--- src/rtl/obstacle_lanes_pkg.sv ---
// Shared constants, lane state record and x-wrap helpers for the obstacle lane stage.
package obstacle_lanes_pkg;
  localparam int SCREEN_W  = 640;
  localparam int SCREEN_H  = 480;
  localparam int NUM_LANES = 8;
  localparam int LANE_H    = 60;
  localparam int CAR_W     = 48;

  localparam logic [15:0] LFSR_TAPS  = 16'hB400;
  localparam logic [15:0] LFSR_RESET = 16'hACE1;

  typedef struct packed {
    logic       active;
    logic       dir;
    logic [1:0] speed;
    logic [9:0] car_x;
  } lane_t;

  // Single conditional subtract; callers guarantee x < 2*SCREEN_W.
  function automatic logic [9:0] wrap_x(input logic [10:0] x);
    return (x >= 11'(SCREEN_W)) ? 10'(x - 11'(SCREEN_W)) : x[9:0];
  endfunction

  function automatic logic [9:0] step_car(input lane_t l);
    if (!l.dir)
      return wrap_x({1'b0, l.car_x} + {9'd0, l.speed});
    else if (l.car_x < {8'd0, l.speed})
      return 10'({1'b0, l.car_x} + 11'(SCREEN_W) - {9'd0, l.speed});
    else
      return l.car_x - {8'd0, l.speed};
  endfunction
endpackage

--- src/rtl/obstacle_lanes_if.sv ---
// Scroll/beam inputs and pixel/collision outputs of the obstacle lane stage.
interface obstacle_lanes_if;
  logic [9:0] y_pos;
  logic       move_followers;
  logic       frame_start;
  logic [9:0] hpos;
  logic [9:0] vpos;
  logic       display_on;
  logic [9:0] player_x;
  logic       obstacle_px;
  logic       collision;

  modport master (
    output y_pos, move_followers, frame_start, hpos, vpos, display_on, player_x,
    input  obstacle_px, collision
  );

  modport slave (
    input  y_pos, move_followers, frame_start, hpos, vpos, display_on, player_x,
    output obstacle_px, collision
  );
endinterface

--- src/rtl/obstacle_lanes_lfsr.sv ---
// Free-running 16-bit Galois LFSR (x^16+x^14+x^13+x^11+1), right-shifting.
module lane_lfsr
  import obstacle_lanes_pkg::*;
#(
  parameter logic [15:0] SEED = LFSR_RESET
)(
  input  logic        clk,
  input  logic        reset,
  output logic [15:0] o_lfsr
);
  logic [15:0] r_state;

  always_ff @(posedge clk) begin
    if (reset)
      r_state <= SEED;
    else
      r_state <= {1'b0, r_state[15:1]} ^ (r_state[0] ? LFSR_TAPS : 16'h0000);
  end

  assign o_lfsr = r_state;
endmodule

--- src/rtl/obstacle_lanes.sv ---
// World-space traffic lanes: per-frame car motion, LFSR lane regeneration as lanes
// scroll in at the top, one-cycle obstacle pixel render and sticky player collision.
module obstacle_lanes
  import obstacle_lanes_pkg::*;
#(
  parameter int          PLAYER_Y  = 440,
  parameter int          PLAYER_SZ = 16,
  parameter logic [15:0] LFSR_SEED = LFSR_RESET
)(
  input logic             clk,
  input logic             reset,
  obstacle_lanes_if.slave bus
);
  localparam int LIDX_W = $clog2(NUM_LANES);

  logic [15:0] w_lfsr;
  logic        w_unused;

  lane_lfsr #(.SEED(LFSR_SEED)) u_lfsr (
    .clk    (clk),
    .reset  (reset),
    .o_lfsr (w_lfsr)
  );

  assign w_unused = &{1'b0, w_lfsr[15:14]};

  lane_t r_lane [NUM_LANES];
  logic  r_px, r_hit, r_coll;

  // Screen row -> world row -> lane, using subtract/compare chains instead of a divider.
  logic [10:0]       w_diff;
  logic [8:0]        w_world;
  logic [LIDX_W-1:0] w_lane_idx;

  always_comb begin
    w_diff = {1'b0, bus.vpos} + 11'(SCREEN_H) - {1'b0, bus.y_pos};
    if (w_diff >= 11'(3*SCREEN_H))      w_world = 9'(w_diff - 11'(3*SCREEN_H));
    else if (w_diff >= 11'(2*SCREEN_H)) w_world = 9'(w_diff - 11'(2*SCREEN_H));
    else if (w_diff >= 11'(SCREEN_H))   w_world = 9'(w_diff - 11'(SCREEN_H));
    else                                w_world = 9'(w_diff);
    w_lane_idx = '0;
    for (int k = 1; k < NUM_LANES; k++)
      if (w_world >= 9'(k*LANE_H)) w_lane_idx = LIDX_W'(k);
  end

  lane_t       w_sel;
  logic [10:0] w_dx_raw;
  logic [9:0]  w_dx;
  logic        w_car_px;
  logic        w_player_hit;

  always_comb begin
    w_sel    = r_lane[w_lane_idx];
    w_dx_raw = {1'b0, bus.hpos} + 11'(SCREEN_W) - {1'b0, w_sel.car_x};
    if (w_dx_raw >= 11'(2*SCREEN_W))  w_dx = 10'(w_dx_raw - 11'(2*SCREEN_W));
    else if (w_dx_raw >= 11'(SCREEN_W)) w_dx = 10'(w_dx_raw - 11'(SCREEN_W));
    else                                w_dx = 10'(w_dx_raw);
    w_car_px = bus.display_on & w_sel.active & (w_dx < 10'(CAR_W));
    w_player_hit = (bus.vpos >= 10'(PLAYER_Y)) &&
                   (bus.vpos <  10'(PLAYER_Y + PLAYER_SZ)) &&
                   ({1'b0, bus.hpos} >= {1'b0, bus.player_x}) &&
                   ({1'b0, bus.hpos} <  {1'b0, bus.player_x} + 11'(PLAYER_SZ));
  end

  // The lane that has just scrolled onto the top row gets fresh contents.
  logic              w_regen;
  logic [LIDX_W-1:0] w_regen_lane;
  lane_t             w_fresh;

  always_comb begin
    w_regen      = 1'b0;
    w_regen_lane = '0;
    for (int k = 0; k < NUM_LANES; k++) begin
      if (bus.y_pos == 10'(k*LANE_H)) begin
        w_regen      = bus.move_followers;
        w_regen_lane = LIDX_W'((NUM_LANES - k) % NUM_LANES);
      end
    end
    w_fresh.active = w_lfsr[0];
    w_fresh.dir    = w_lfsr[1];
    w_fresh.speed  = (w_lfsr[3:2] == 2'd0) ? 2'd1 : w_lfsr[3:2];
    w_fresh.car_x  = wrap_x({1'b0, w_lfsr[13:4]});
  end

  always_ff @(posedge clk) begin
    if (reset) begin
      for (int i = 0; i < NUM_LANES; i++) begin
        r_lane[i].active <= ((i % 2) == 0);
        r_lane[i].dir    <= (((i / 2) % 2) == 1);
        r_lane[i].speed  <= 2'd1;
        r_lane[i].car_x  <= 10'(i*80);
      end
      r_px   <= 1'b0;
      r_hit  <= 1'b0;
      r_coll <= 1'b0;
    end else begin
      for (int i = 0; i < NUM_LANES; i++) begin
        if (w_regen && (w_regen_lane == LIDX_W'(i)))
          r_lane[i] <= w_fresh;
        else if (bus.frame_start && r_lane[i].active)
          r_lane[i].car_x <= step_car(r_lane[i]);
      end
      r_px   <= w_car_px;
      r_hit  <= w_player_hit;
      r_coll <= r_coll | (r_px & r_hit);
    end
  end

  assign bus.obstacle_px = r_px;
  assign bus.collision   = r_coll;
endmodule
--- src/flat_wrapper.sv ---
// flat-port wrapper written by rule: the top's interface ports become plain ports
module obstacle_lanes_flat import obstacle_lanes_pkg::*;
#(
  parameter int          PLAYER_Y  = 440,
  parameter int          PLAYER_SZ = 16,
  parameter logic [15:0] LFSR_SEED = LFSR_RESET
)
  (clk, reset, bus_y_pos, bus_move_followers, bus_frame_start, bus_hpos, bus_vpos, bus_display_on, bus_player_x, bus_obstacle_px, bus_collision);
  obstacle_lanes_if bus_i ();
  input logic clk;
  input logic reset;
  input wire logic [$bits(bus_i.y_pos)-1:0] bus_y_pos;
  input wire logic [$bits(bus_i.move_followers)-1:0] bus_move_followers;
  input wire logic [$bits(bus_i.frame_start)-1:0] bus_frame_start;
  input wire logic [$bits(bus_i.hpos)-1:0] bus_hpos;
  input wire logic [$bits(bus_i.vpos)-1:0] bus_vpos;
  input wire logic [$bits(bus_i.display_on)-1:0] bus_display_on;
  input wire logic [$bits(bus_i.player_x)-1:0] bus_player_x;
  output wire logic [$bits(bus_i.obstacle_px)-1:0] bus_obstacle_px;
  output wire logic [$bits(bus_i.collision)-1:0] bus_collision;
  assign bus_i.y_pos = bus_y_pos;
  assign bus_i.move_followers = bus_move_followers;
  assign bus_i.frame_start = bus_frame_start;
  assign bus_i.hpos = bus_hpos;
  assign bus_i.vpos = bus_vpos;
  assign bus_i.display_on = bus_display_on;
  assign bus_i.player_x = bus_player_x;
  assign bus_obstacle_px = bus_i.obstacle_px;
  assign bus_collision = bus_i.collision;
  obstacle_lanes #(.PLAYER_Y(PLAYER_Y), .PLAYER_SZ(PLAYER_SZ), .LFSR_SEED(LFSR_SEED)) u_core (.clk(clk), .reset(reset), .bus(bus_i));
endmodule
--- config.mk ---
export PLATFORM = asap7
export DESIGN_NAME = obstacle_lanes_flat
export DESIGN_NICKNAME = d
export VERILOG_FILES = /design/src/rtl/obstacle_lanes_pkg.sv /design/src/rtl/obstacle_lanes_if.sv /design/src/rtl/obstacle_lanes_lfsr.sv /design/src/rtl/obstacle_lanes.sv /design/src/flat_wrapper.sv
export SDC_FILE = /design/constraint.sdc
export NUM_CORES = 1
export LEC_CHECK = 0
export ABC_AREA = 0
export BUFFER_PORTS_ARGS = -buffer_cell BUFx3_ASAP7_75t_R
export CORE_UTILIZATION = 30
export CORNER = TC
export CTS_CLUSTER_DIAMETER = 40
export DETAILED_ROUTE_END_ITERATION = 8
export HOLD_SLACK_MARGIN = 6.0
export PLACE_DENSITY = 0.56
export RECOVER_POWER = 100
export SYNTH_ARGS = -nofsm -noshare
export SYNTH_HDL_FRONTEND = slang
export SYNTH_SLANG_ARGS = --single-unit
--- constraint.sdc ---
# times in ps, capacitances in fF
create_clock -name clk -period 1870 [get_ports clk]
set_input_delay 93.5 -clock clk [delete_from_list [all_inputs] [get_ports clk]]
set_output_delay 93.5 -clock clk [all_outputs]
set_load 2 [all_outputs]
After elaboration in Yosys (flattened, before gate mapping)
Memory sizes are Yosys's and may differ from the RTL's.
Index checks and enable logic that the tools add are counted.
{ "word_totals": {"ff_bits": 19, "ramBits": 112, "inputBits": 45, "out_inout_bits": 2, "elab_cells": 299, "mem_count": 1} }
{ "mem_list": {"columns": ["memory", "depth", "width", "read_ports", "rd_clocked_by_memory_dff", "wr", "line", "text"], "rows": [
  ["u_core.r_lane", 8, 14, 9, 0, 8, "obstacle_lanes.sv:27", "lane_t r_lane [NUM_LANES];"]
]} }
{ "classes": {"n_addsub": 51, "magnitude_cmp": 34, "eq_ne": 14, "n_mux": 152, "bitwise_logic": 21, "reduce_logical": 22} }
{ "op_table": {"columns": ["operator", "n"], "rows": [
  ["$mux 10", 59],
  ["$sub 10x2->10", 16],
  ["$mux 14", 8],
  ["$ge 11x10->1 const B", 10],
  ["$sub 10x10->10 const B", 10],
  ["$add 10x2->11", 8],
  ["$add 10x10->10 const B", 8],
  ["$lt 10x2->1", 8],
  ["$mux 1", 67],
  ["$mux 3", 11],
  ["$eq 10x9->1 const B", 3],
  ["$ge 9x9->1 const B", 3],
  ["$mux 9", 3],
  ["$sub 9x9->9 const B", 3],
  ["$ge 11x11->1 const B", 2],
  ["$sub 11x10->11", 2],
  ["$eq 10x8->1 const B", 2],
  ["$logic_and 1x1->1", 19],
  ["$ge 9x8->1 const B", 2],
  ["$or 1x1->1", 17],
  ["$mux 16", 1],
  ["$xor 15x16->16", 1],
  ["$eq 3x3->1 const B", 4],
  ["$add 10x10->11 const B", 1],
  ["other kinds (21)", 26]
]} }

Logic depth before layout (Yosys ltp)
Gate-level depths: netlist (run 1).
An unclocked memory read counts as a cell.
{ "depth": {"depth_word": 21, "mapped_depth": 29, "ltp_nobuf": 25} }

Modules after synthesis
Synthesis (run 1) repeated with hierarchy kept, for this count alone.
{ "unflattened": {"cells_unflattened": 1841, "area_unflattened_um2": 208.086} }
{ "modules_own_cells": {"columns": ["module", "n_inst", "cells_each", "area_each_um2", "seq_area_each_um2"], "rows": [
  ["obstacle_lanes", 1, 1788, 200.329, 33.534],
  ["lane_lfsr", 1, 53, 7.757, 4.666]
]} }

Least setup slack after synthesis (run 1)
Ideal clock, no wire load.
{ "synth_path": {"kind": "input port to flip-flop", "startpoint": "in bus_vpos[4]", "endpoint": "reg u_core.r_px (netlist: u_core.bus.obstacle_px)", "setup_ps": 16.9, "t_arrival_ps": 943.4, "required_time_ps": 1853.1, "path_slack_ps": 909.6, "stages": 26, "path_buffers": 3, "path_cell_list": "BUFx3 > INVx2 > FAx1 > INVx1 > OR4x1 > AND2x2 > OA21x2 > XOR2x2 > OA211x2 > OA21x2 > AO222x2 > XNOR2x1 > AO221x1 > AO22x2 > AND2x4 > BUFx6f > OA211x2 > OR3x2 > AND3x2 > OR5x1 > AO32x1 > BUFx6f > NAND3x1 > OA31x2 > AND3x1 > OA221x2"} }
{ "synth_via": {"elab_chain_cells": 21} }
{ "synth_rtl": {"columns": ["item", "line", "text"], "rows": [
  ["start, declared", "flat_wrapper.sv:16", "input wire logic [$bits(bus_i.vpos)-1:0] bus_vpos;"],
  ["$add 10x9->11 *", "obstacle_lanes.sv:36", "w_diff = {1'b0, bus.vpos} + 11'(SCREEN_H) - {1'b0, bus.y_pos};"],
  ["$sub 11x10->11 *", "obstacle_lanes.sv:36", null],
  ["$sub 9x9->9 or $ge 11x9->1 (tied branches)", "obstacle_lanes.sv:39", "else if (w_diff >= 11'(SCREEN_H)) w_world = 9'(w_diff - 11'(SCREEN_H));"],
  ["$mux 9", "obstacle_lanes.sv:39", null],
  ["$mux 9", "obstacle_lanes.sv:38", "else if (w_diff >= 11'(2*SCREEN_H)) w_world = 9'(w_diff - 11'(2*SCREEN_H));"],
  ["$mux 9 *", "obstacle_lanes.sv:37", "if (w_diff >= 11'(3*SCREEN_H)) w_world = 9'(w_diff - 11'(3*SCREEN_H));"],
  ["$ge 9x6->1", "obstacle_lanes.sv:43", "if (w_world >= 9'(k*LANE_H)) w_lane_idx = LIDX_W'(k);"],
  ["$mux 1", "obstacle_lanes.sv:43", null],
  ["(+5 left out)", null, null],
  ["$mux 3 *", "obstacle_lanes.sv:43", null],
  ["$mem_v2 8x14 *", null, null],
  ["$sub 11x10->11", "obstacle_lanes.sv:54", "w_dx_raw = {1'b0, bus.hpos} + 11'(SCREEN_W) - {1'b0, w_sel.car_x};"],
  ["$sub 10x10->10 or $ge 11x10->1 (tied branches)", "obstacle_lanes.sv:56", "else if (w_dx_raw >= 11'(SCREEN_W)) w_dx = 10'(w_dx_raw - 11'(SCREEN_W));"],
  ["$mux 10", "obstacle_lanes.sv:56", null],
  ["$mux 10", "obstacle_lanes.sv:55", "if (w_dx_raw >= 11'(2*SCREEN_W)) w_dx = 10'(w_dx_raw - 11'(2*SCREEN_W));"],
  ["$lt 10x6->1", "obstacle_lanes.sv:58", "w_car_px = bus.display_on & w_sel.active & (w_dx < 10'(CAR_W));"],
  ["$and 1x1->1 *", "obstacle_lanes.sv:58", null],
  ["end signal, assigned", "obstacle_lanes.sv:103", "r_px <= w_car_px;"],
  ["end, declared", "obstacle_lanes.sv:28", "logic r_px, r_hit, r_coll;"]
]} }
Every way passes the cells marked *; elsewhere a longest branch is shown, timed or not.
A chain may end at the register's enable or synchronous reset.

Final worst setup path (run 1)
{ "layout_path": {"startpoint": "in bus_y_pos[3]", "endpoint": "reg u_core.r_px (netlist: u_core.bus.obstacle_px)"} }
{ "layout_via": {"elab_chain_cells": 20} }
{ "layout_rtl": {"columns": ["item", "line", "text"], "rows": [
  ["start, declared", "flat_wrapper.sv:12", "input wire logic [$bits(bus_i.y_pos)-1:0] bus_y_pos;"],
  ["$sub 11x10->11 *", "obstacle_lanes.sv:36", null],
  ["$sub 9x9->9 or $ge 11x9->1 (tied branches)", "obstacle_lanes.sv:39", null],
  ["$mux 9", "obstacle_lanes.sv:39", null],
  ["$mux 9", "obstacle_lanes.sv:38", null],
  ["$mux 9 *", "obstacle_lanes.sv:37", null],
  ["$ge 9x6->1", "obstacle_lanes.sv:43", null],
  ["$mux 1", "obstacle_lanes.sv:43", null],
  ["$mux 2 (2 in a row)", "obstacle_lanes.sv:43", null],
  ["$mux 3 (3 in a row)", "obstacle_lanes.sv:43", null],
  ["$mux 3 *", "obstacle_lanes.sv:43", null],
  ["$mem_v2 8x14 *", null, null],
  ["$sub 11x10->11", "obstacle_lanes.sv:54", null],
  ["$sub 10x10->10 or $ge 11x10->1 (tied branches)", "obstacle_lanes.sv:56", null],
  ["$mux 10", "obstacle_lanes.sv:56", null],
  ["$mux 10", "obstacle_lanes.sv:55", null],
  ["$lt 10x6->1", "obstacle_lanes.sv:58", null],
  ["$and 1x1->1 *", "obstacle_lanes.sv:58", null]
]} }
Marks and branches as above.

==> impl_metrics.csv, run 1 <==
group,metric,value,unit
timing,drv_slew,0,
global_route,grt_overflow,0,
placed_design,postPlaceCellArea,201.8,µm²
clock_tree,cts_tree,"done",
clock_tree,htreeDepth,4,
worst_setup_path,cp_common_cell,"OA21x2",
worst_setup_path,critPathMaxFanout,38,
clock_tree,clkTransAtPathRegs,13,ps
drt,drt_wl_total,5521,µm
timing,min_period,1071,ps
worst_setup_path,slowest_delay,106,ps
timing,clock_skew,6.946,ps
worst_setup_path,cp_top_family,"compound AO/OA/AOI/OAI gates",
finish,fin_area,209.3,µm²
drt,ant_nets,0,
die,io_pins,47,
timing,rsz0062_at_grt,"no",
hold_path,hold_path_class,"input port to register",
run_status,run_status,"complete, no violations",
clock_tree,clkSinkCount,131,
clock_tree,clk-insertion-delay-late,83,ps
drt,first_pass_iters,4,
pwr,p_leak,188.9,nW
hold_path,holdPathEnd,"u_core.u_lfsr.o_lfsr[14]",
die,fp.dieW,27.75,µm
timing,fin_crit_sh,57.28,%
placed_design,hpwl,4238,µm
finish,fillers,3036,
placed_design,port-buffer-count,46,
logic_synthesis,synth_cells,1757,
finish,diodes,0,
die,die_y,27.75,µm
clock_tree,cts_root_buffer,"BUFx8",
drt,remaining_drc_errors,0,
logic_synthesis,synth.ff_latch_count,131,
logic_synthesis,yosysMostFrequentCell,"AO21x1",
clock_tree,cts_made_buffers,17,
clock_tree,postCtsHoldBufs,0,
finish,area_growth,5.210,%
finish,fin_nets,1769,
logic_synthesis,ys.flop_type,"DFFHQNx1",
logic_synthesis,syn_nets,1810,
timing,setup_viol,0,
hold_path,hold_depth,2,
finish,drive_above_1_share,31.08,%
finish,multi_input_area,144.9,µm²
global_route,grt_max_degree,47,
clock_tree,clockBufferDepth,2,
drt,drt-initial-drc-count,431,
drt,viasPerCell,8.537,
worst_setup_path,crit_required,1938,ps
worst_setup_path,slowest_stage,"NAND2x1",
placed_design,gp_congestion,0.6155,
logic_synthesis,synth_warnings,1,
worst_setup_path,cp.depth,26,
worst_setup_path,worstSetupStartpointType,"input port",
worst_setup_path,end_kind,"register",
drt,vias,16780,
die,die_area,770.2,µm²
logic_synthesis,yosysSeqAreaShare,19.20,%
worst_setup_path,worstRegToRegCells,11,
worst_setup_path,ff2ff_setup_slack,1408,ps
worst_setup_path,worstReg2RegStart,"u_core.r_lane[1][4]",
timing,timing.slew.headroom,33.73,%
timing,setup_tns,0,ps
hold_path,hp-start,"reset",
global_route,grt_pass1_wl,8139,µm
logic_synthesis,synth_area_per_cell,0.1132,µm²
die,initial_utilization,30.18,%
worst_setup_path,r2r_end,"u_core.bus.obstacle_px",
global_route,grt.total_usage,8.420,%
logic_synthesis,ys_types,50,
die,coreArea,659.3,µm²
pwr,irDropWorstVdd,0.001163,V
die,rows,95,
drt,wl_per_cell,2.808,µm
worst_setup_path,crit_buf_inv,4,
pwr,cellPowerDensity,2553,nW/µm²
logic_synthesis,syn_area,199.0,µm²
logic_synthesis,synth_common_cells,"AO21x1, INVx1, AND3x1",
worst_setup_path,critPathKind,"input port to register",
timing,fmax,933.6,MHz
clock_tree,post_cts_resized,0,
timing,final-hold-violation-count,0,
logic_synthesis,synth_area_leader_cell,"DFFHQNx1",
logic_synthesis,yosysTopAreaCellShare,19.20,%
logic_synthesis,async_flop_share,0,%
timing,tightestPinTransition,212.1,ps
worst_setup_path,worstPathArrival,1139,ps
job,drv_cap,0,
global_route,grt_pass1_vias,14360,
clock_tree,cts_setup_buffers,0,
logic_synthesis,synth_area_leaders,"DFFHQNx1, AO21x1, AND3x1",
finish,ff_latch_area,38.20,µm²
==> flip-flops by register name, summed over array words and instances, names as in the netlist <==
register                cells
u_core.bus.obstacle_px      1
u_core.bus.collision        1
u_core.r_hit                1
u_core.r_lane             112
u_core.u_lfsr.o_lfsr       16
==> per-layer routing <==
metal,vias to the layer above,global-route usage [%],routed length [µm]
M4,85,2.507,567
M6,0,0,0
M2,9339,19.96,2182
M5,0,1.572,104
M3,1093,16.86,2666
M1,6266,-,-
M7,-,0,0
==> worst max path at each step <==
stage	from	endpoint	slack, ps
after floorplan	bus_vpos[4]	u_core.bus.obstacle_px	910
after global placement	bus_y_pos[3]	u_core.bus.obstacle_px	779
after detailed placement	bus_y_pos[3]	u_core.bus.obstacle_px	765
after CTS	bus_y_pos[3]	u_core.bus.obstacle_px	841
after global routing	bus_y_pos[3]	u_core.bus.obstacle_px	770
final	bus_y_pos[3]	u_core.bus.obstacle_px	799
==> per-stage QoR <==
stage,power (mW),hold WS [ps],util [%],setup WS (ps),cells
CTS,0.5327,26.24,31.77,841.2,1966
global route,0.5504,31.42,31.75,770.4,1966
detailed placement,0.4101,49.31,30.60,764.6,1935
global placement,0.4078,49.12,30.60,778.9,1935
floorplan,0.3856,48.86,-,909.6,1757
finish,0.5345,34.64,31.75,798.9,1966
==> cell usage in the layout (no fill, tap or decap), drive strengths merged, types with 5 or more instances in the layout <==
master	count
MAJ	21
OR3	99
AOI21	37
AND2	103
NAND3	8
OAI22	15
AOI22	8
FA	8
AND5	5
DFFHQN	131
AO32	38
AO21	169
AND3	153
OR2	33
AOI211	12
AO221	30
AO22	22
INV	173
OA21	92
OA211	91
XNOR2	64
XOR2	18
NAND2	98
OR5	6
AO31	9
BUF	75
OR4	24
NOR2	73
OAI21	49
AND4	30
NOR3	11
==> power breakdown <==
group / leakage, nW / switching (mW) / internal (mW)
Sequential: 28.8 / 0.00755 / 0.0884
Clock: 11.8 / 0.0421 / 0.0816
Combinational: 148 / 0.168 / 0.147
Total: 189 / 0.217 / 0.317
==> kinds of logic after synthesis <==
| kind of cell | after synthesis | synth area share [%] |
|---|---|---|
| flops | 131 | 19.20 |
| xor+xnor | 82 | 6.639 |
| compound gates | 595 | 34.34 |
| buf+inv | 277 | 7.980 |
| simple gates | 643 | 29.64 |
| fa+ha+maj | 29 | 2.206 |
==> layout make-up <==
type | count | area share (%)
multi-input cells | 1349 | 69.21
well taps | 238 | 3.315
repair buffers | 51 | 2.076
inverters | 166 | 3.476
clock buffers | 24 | 3.357
flip-flops and latches | 131 | 18.25
clock inverters | 7 | 0.3134
==> worst register-to-register path: stages (launching register included) <==
cell and delay [ps]:
DFFHQNx1 71, INVx1 29, OR3x1 36, OA211x2 37, OR3x2 43, AND3x2 28
OR5x1 51, AO32x1 49, AND2x4 32, OA21x2 24, AND4x1 18, OA221x2 35
Power figures use the tool's default switching activity.
==> run 2: changes to the inputs <==
ABC_AREA = 1   (was 0)
clock period = 1102 ps   (was 1870 ps; I/O delays follow)
==> run 2 against run 1 <==
First-iteration DRC count shrank 37%. Via count down 2.9%. Non-clock buffer count increased by 3. Highest routed layer unchanged.
==> impl_metrics.csv, run 2 <==
group,metric,value,unit
run_status,run_status,"complete, no violations",
worst_setup_path,critPathKind,"input port to register",
worst_setup_path,worstRegToRegCells,9,
die,coreArea,678.8,µm²
clock_tree,clkSinkCount,131,
clock_tree,clockBufferDepth,2,
logic_synthesis,synth_warnings,1,
placed_design,hpwl,4221,µm
die,rows,96,
die,die_y,28.25,µm
timing,timing.slew.headroom,41.26,%
die,io_pins,47,
finish,final_common_cell,"INVx1",
drt,remaining_drc_errors,0,
global_route,grt_overflow,0,
placed_design,port-buffer-count,46,
die,initial_utilization,30.44,%
hold_path,hold_path_class,"input port to register",
clock_tree,clkTransAtPathRegs,12,ps
finish,largest_register,"u_core.r_lane",
job,drv_cap,0,
finish,area_growth,7.026,%
logic_synthesis,syn_nets,1953,
timing,setup_viol,0,
die,fp.dieW,28.25,µm
drt,drt_wl_total,5280,µm
worst_setup_path,setup.worst_path.start,"bus_y_pos[3]",
clock_tree,htreeDepth,4,
worst_setup_path,crit_required,1164,ps
finish,diodes,0,
clock_tree,postCtsHoldBufs,0,
logic_synthesis,ys.flop_type,"DFFHQNx1",
timing,holdWs,20.30,ps
logic_synthesis,yosysTopAreaCellShare,18.48,%
worst_setup_path,r2r_end,"u_core.r_lane[1][12]",
finish,drive_above_1_share,19.94,%
timing,fmax,1069,MHz
finish,fillers,3340,
timing,final-hold-violation-count,0,
logic_synthesis,synth_area_leader_cell,"DFFHQNx1",
finish,fin_area,221.2,µm²
drt,drt-initial-drc-count,272,
worst_setup_path,slowest_stage,"FAx1",
drt,first_pass_iters,4,
timing,min_period,935.8,ps
clock_tree,clk-insertion-delay-late,84,ps
drt,wl_per_cell,2.442,µm
logic_synthesis,synth.ff_latch_count,131,
worst_setup_path,worstReg2RegStart,"u_core.r_lane[1][13]",
pwr,cellPowerDensity,6030,nW/µm²
timing,fin_crit_sh,84.92,%
logic_synthesis,async_flop_share,0,%
die,die_area,797.8,µm²
logic_synthesis,synth_cells,1900,
drt,viasPerCell,7.535,
worst_setup_path,ff2ff_setup_slack,660,ps
worst_setup_path,worstPathArrival,998,ps
pwr,p_leak,181.5,nW
worst_setup_path,worstSetupStartpointType,"input port",
hold_path,hp-start,"bus_player_x[8]",
timing,clock_skew,8.527,ps
global_route,grt.total_usage,7.948,%
logic_synthesis,ys_types,44,
pwr,finalPower,1.334,mW
finish,layout_common_cells,"INVx1, NOR2x1, NAND2x1",
logic_synthesis,syn_area,206.7,µm²
clock_tree,cts_root_buffer,"BUFx8",
worst_setup_path,end_kind,"register",
worst_setup_path,critPathMaxFanout,36,
clock_tree,cts_setup_buffers,0,
worst_setup_path,cp_common_cell,"OAI21x1",
timing,tightestPinTransition,188.0,ps
timing,setup_tns,0,ps
clock_tree,post_cts_resized,0,
placed_design,gp_congestion,0.5926,
worst_setup_path,slowest_delay,59,ps
timing,rsz0062_at_grt,"no",
logic_synthesis,synth_common_cells,"INVx1, NOR2x1, NAND2x1",
placed_design,dp_cells,2130,
pwr,irDropWorstVdd,0.003028,V
drt,ant_nets,0,
drt,vias,16290,
finish,fin_nets,1961,
finish,fin_cells,2162,
logic_synthesis,yosysSeqAreaShare,18.48,%
placed_design,postPlaceCellArea,213.5,µm²
global_route,grt_pass1_wl,7928,µm
logic_synthesis,yosysMostFrequentCell,"INVx1",
logic_synthesis,synth_area_leaders,"DFFHQNx1, NOR2x1, NAND2x1",
worst_setup_path,endpoint,"u_core.bus.obstacle_px",
global_route,grt_pass1_vias,14430,
global_route,grt_max_degree,60,
logic_synthesis,synth_area_per_cell,0.1088,µm²
timing,drv_slew,0,
finish,largest_reg_flops,112,
clock_tree,cts_tree,"done",
clock_tree,cts_made_buffers,17,
[run 2: cell count changes after synthesis, sizes merged, moves of 29 or more]
cell and change:
NAND2 +111, OA211 -80, BUF -46, OA21 -32
AND3 -77, AND2 -29, OR3 -72, AOI21 +81
XNOR2 -51, XOR2 +72, INV +132, NOR2 +143
OAI21 +73
[run 2: cell type report]
type                            count  area, µm²  share of cell area (%)
Tap cell                          241      7.028                   3.177
Sequential cell                   131      38.20                   17.27
Clock buffer                       22      6.619                   2.993
Inverter                          298      13.18                   5.959
Clock inverter                     10      1.225                  0.5537
Multi-Input combinational cell   1406      150.1                   67.85
Timing Repair Buffer               54      4.855                   2.195
[run 2: cell families after synthesis]
logic type	Yosys count	synth area share, %
compound gates	613	32.59
xor+xnor	103	8.000
fa+ha+maj	22	1.679
buf+inv	363	8.896
flops	131	18.48
simple gates	668	30.35
[run 2: per-stage QoR]
step / worst slack [ps] / utilization [%]
4_1_cts: 187.7 / 32.60
6_report: 166.2 / 32.58
2_1_floorplan: 215.2 / -
3_5_place_dp: 100.3 / 31.44
3_3_place_gp: 115.3 / 31.44
5_1_grt: 130.1 / 32.58
[run 2: where the power goes]
| group | internal (mW) | switching (mW) |
|---|---|---|
| registers | 0.156 | 0.0161 |
| clock network | 0.133 | 0.0762 |
| logic | 0.336 | 0.617 |
[run 2: layer usage]
layer  GRT usage (%)  wire length, µm  up-vias
M6                 0                0        0
M5             1.207               59        0
M7                 0                0        -
M1                 -                -     6361
M3             16.06             2607      801
M4             1.705              420       49
M2             19.46             2192     9080
[run 2: worst min path at each step]
stage / slack (ps) / endpoint / cells past startpoint
2_1_floorplan: 49 / u_core.u_lfsr.o_lfsr[14] / 1
3_3_place_gp: 50 / u_core.u_lfsr.o_lfsr[14] / 1
3_5_place_dp: 49 / u_core.u_lfsr.o_lfsr[14] / 1
4_1_cts: 18 / u_core.r_hit / 3
5_1_grt: 18 / u_core.r_hit / 3
6_report: 20 / u_core.r_hit / 3
[run 2: critical path: cells and delay by family]
| family | cells | cell delay (ps) |
|---|---|---|
| and+or+nand+nor | 12 | 246 |
| AOI/OAI and AO/OA | 12 | 339 |
| buffers and inverters | 9 | 213 |
| adders and majority gates | 1 | 59 |
| xor gates and xnor gates | 1 | 54 |
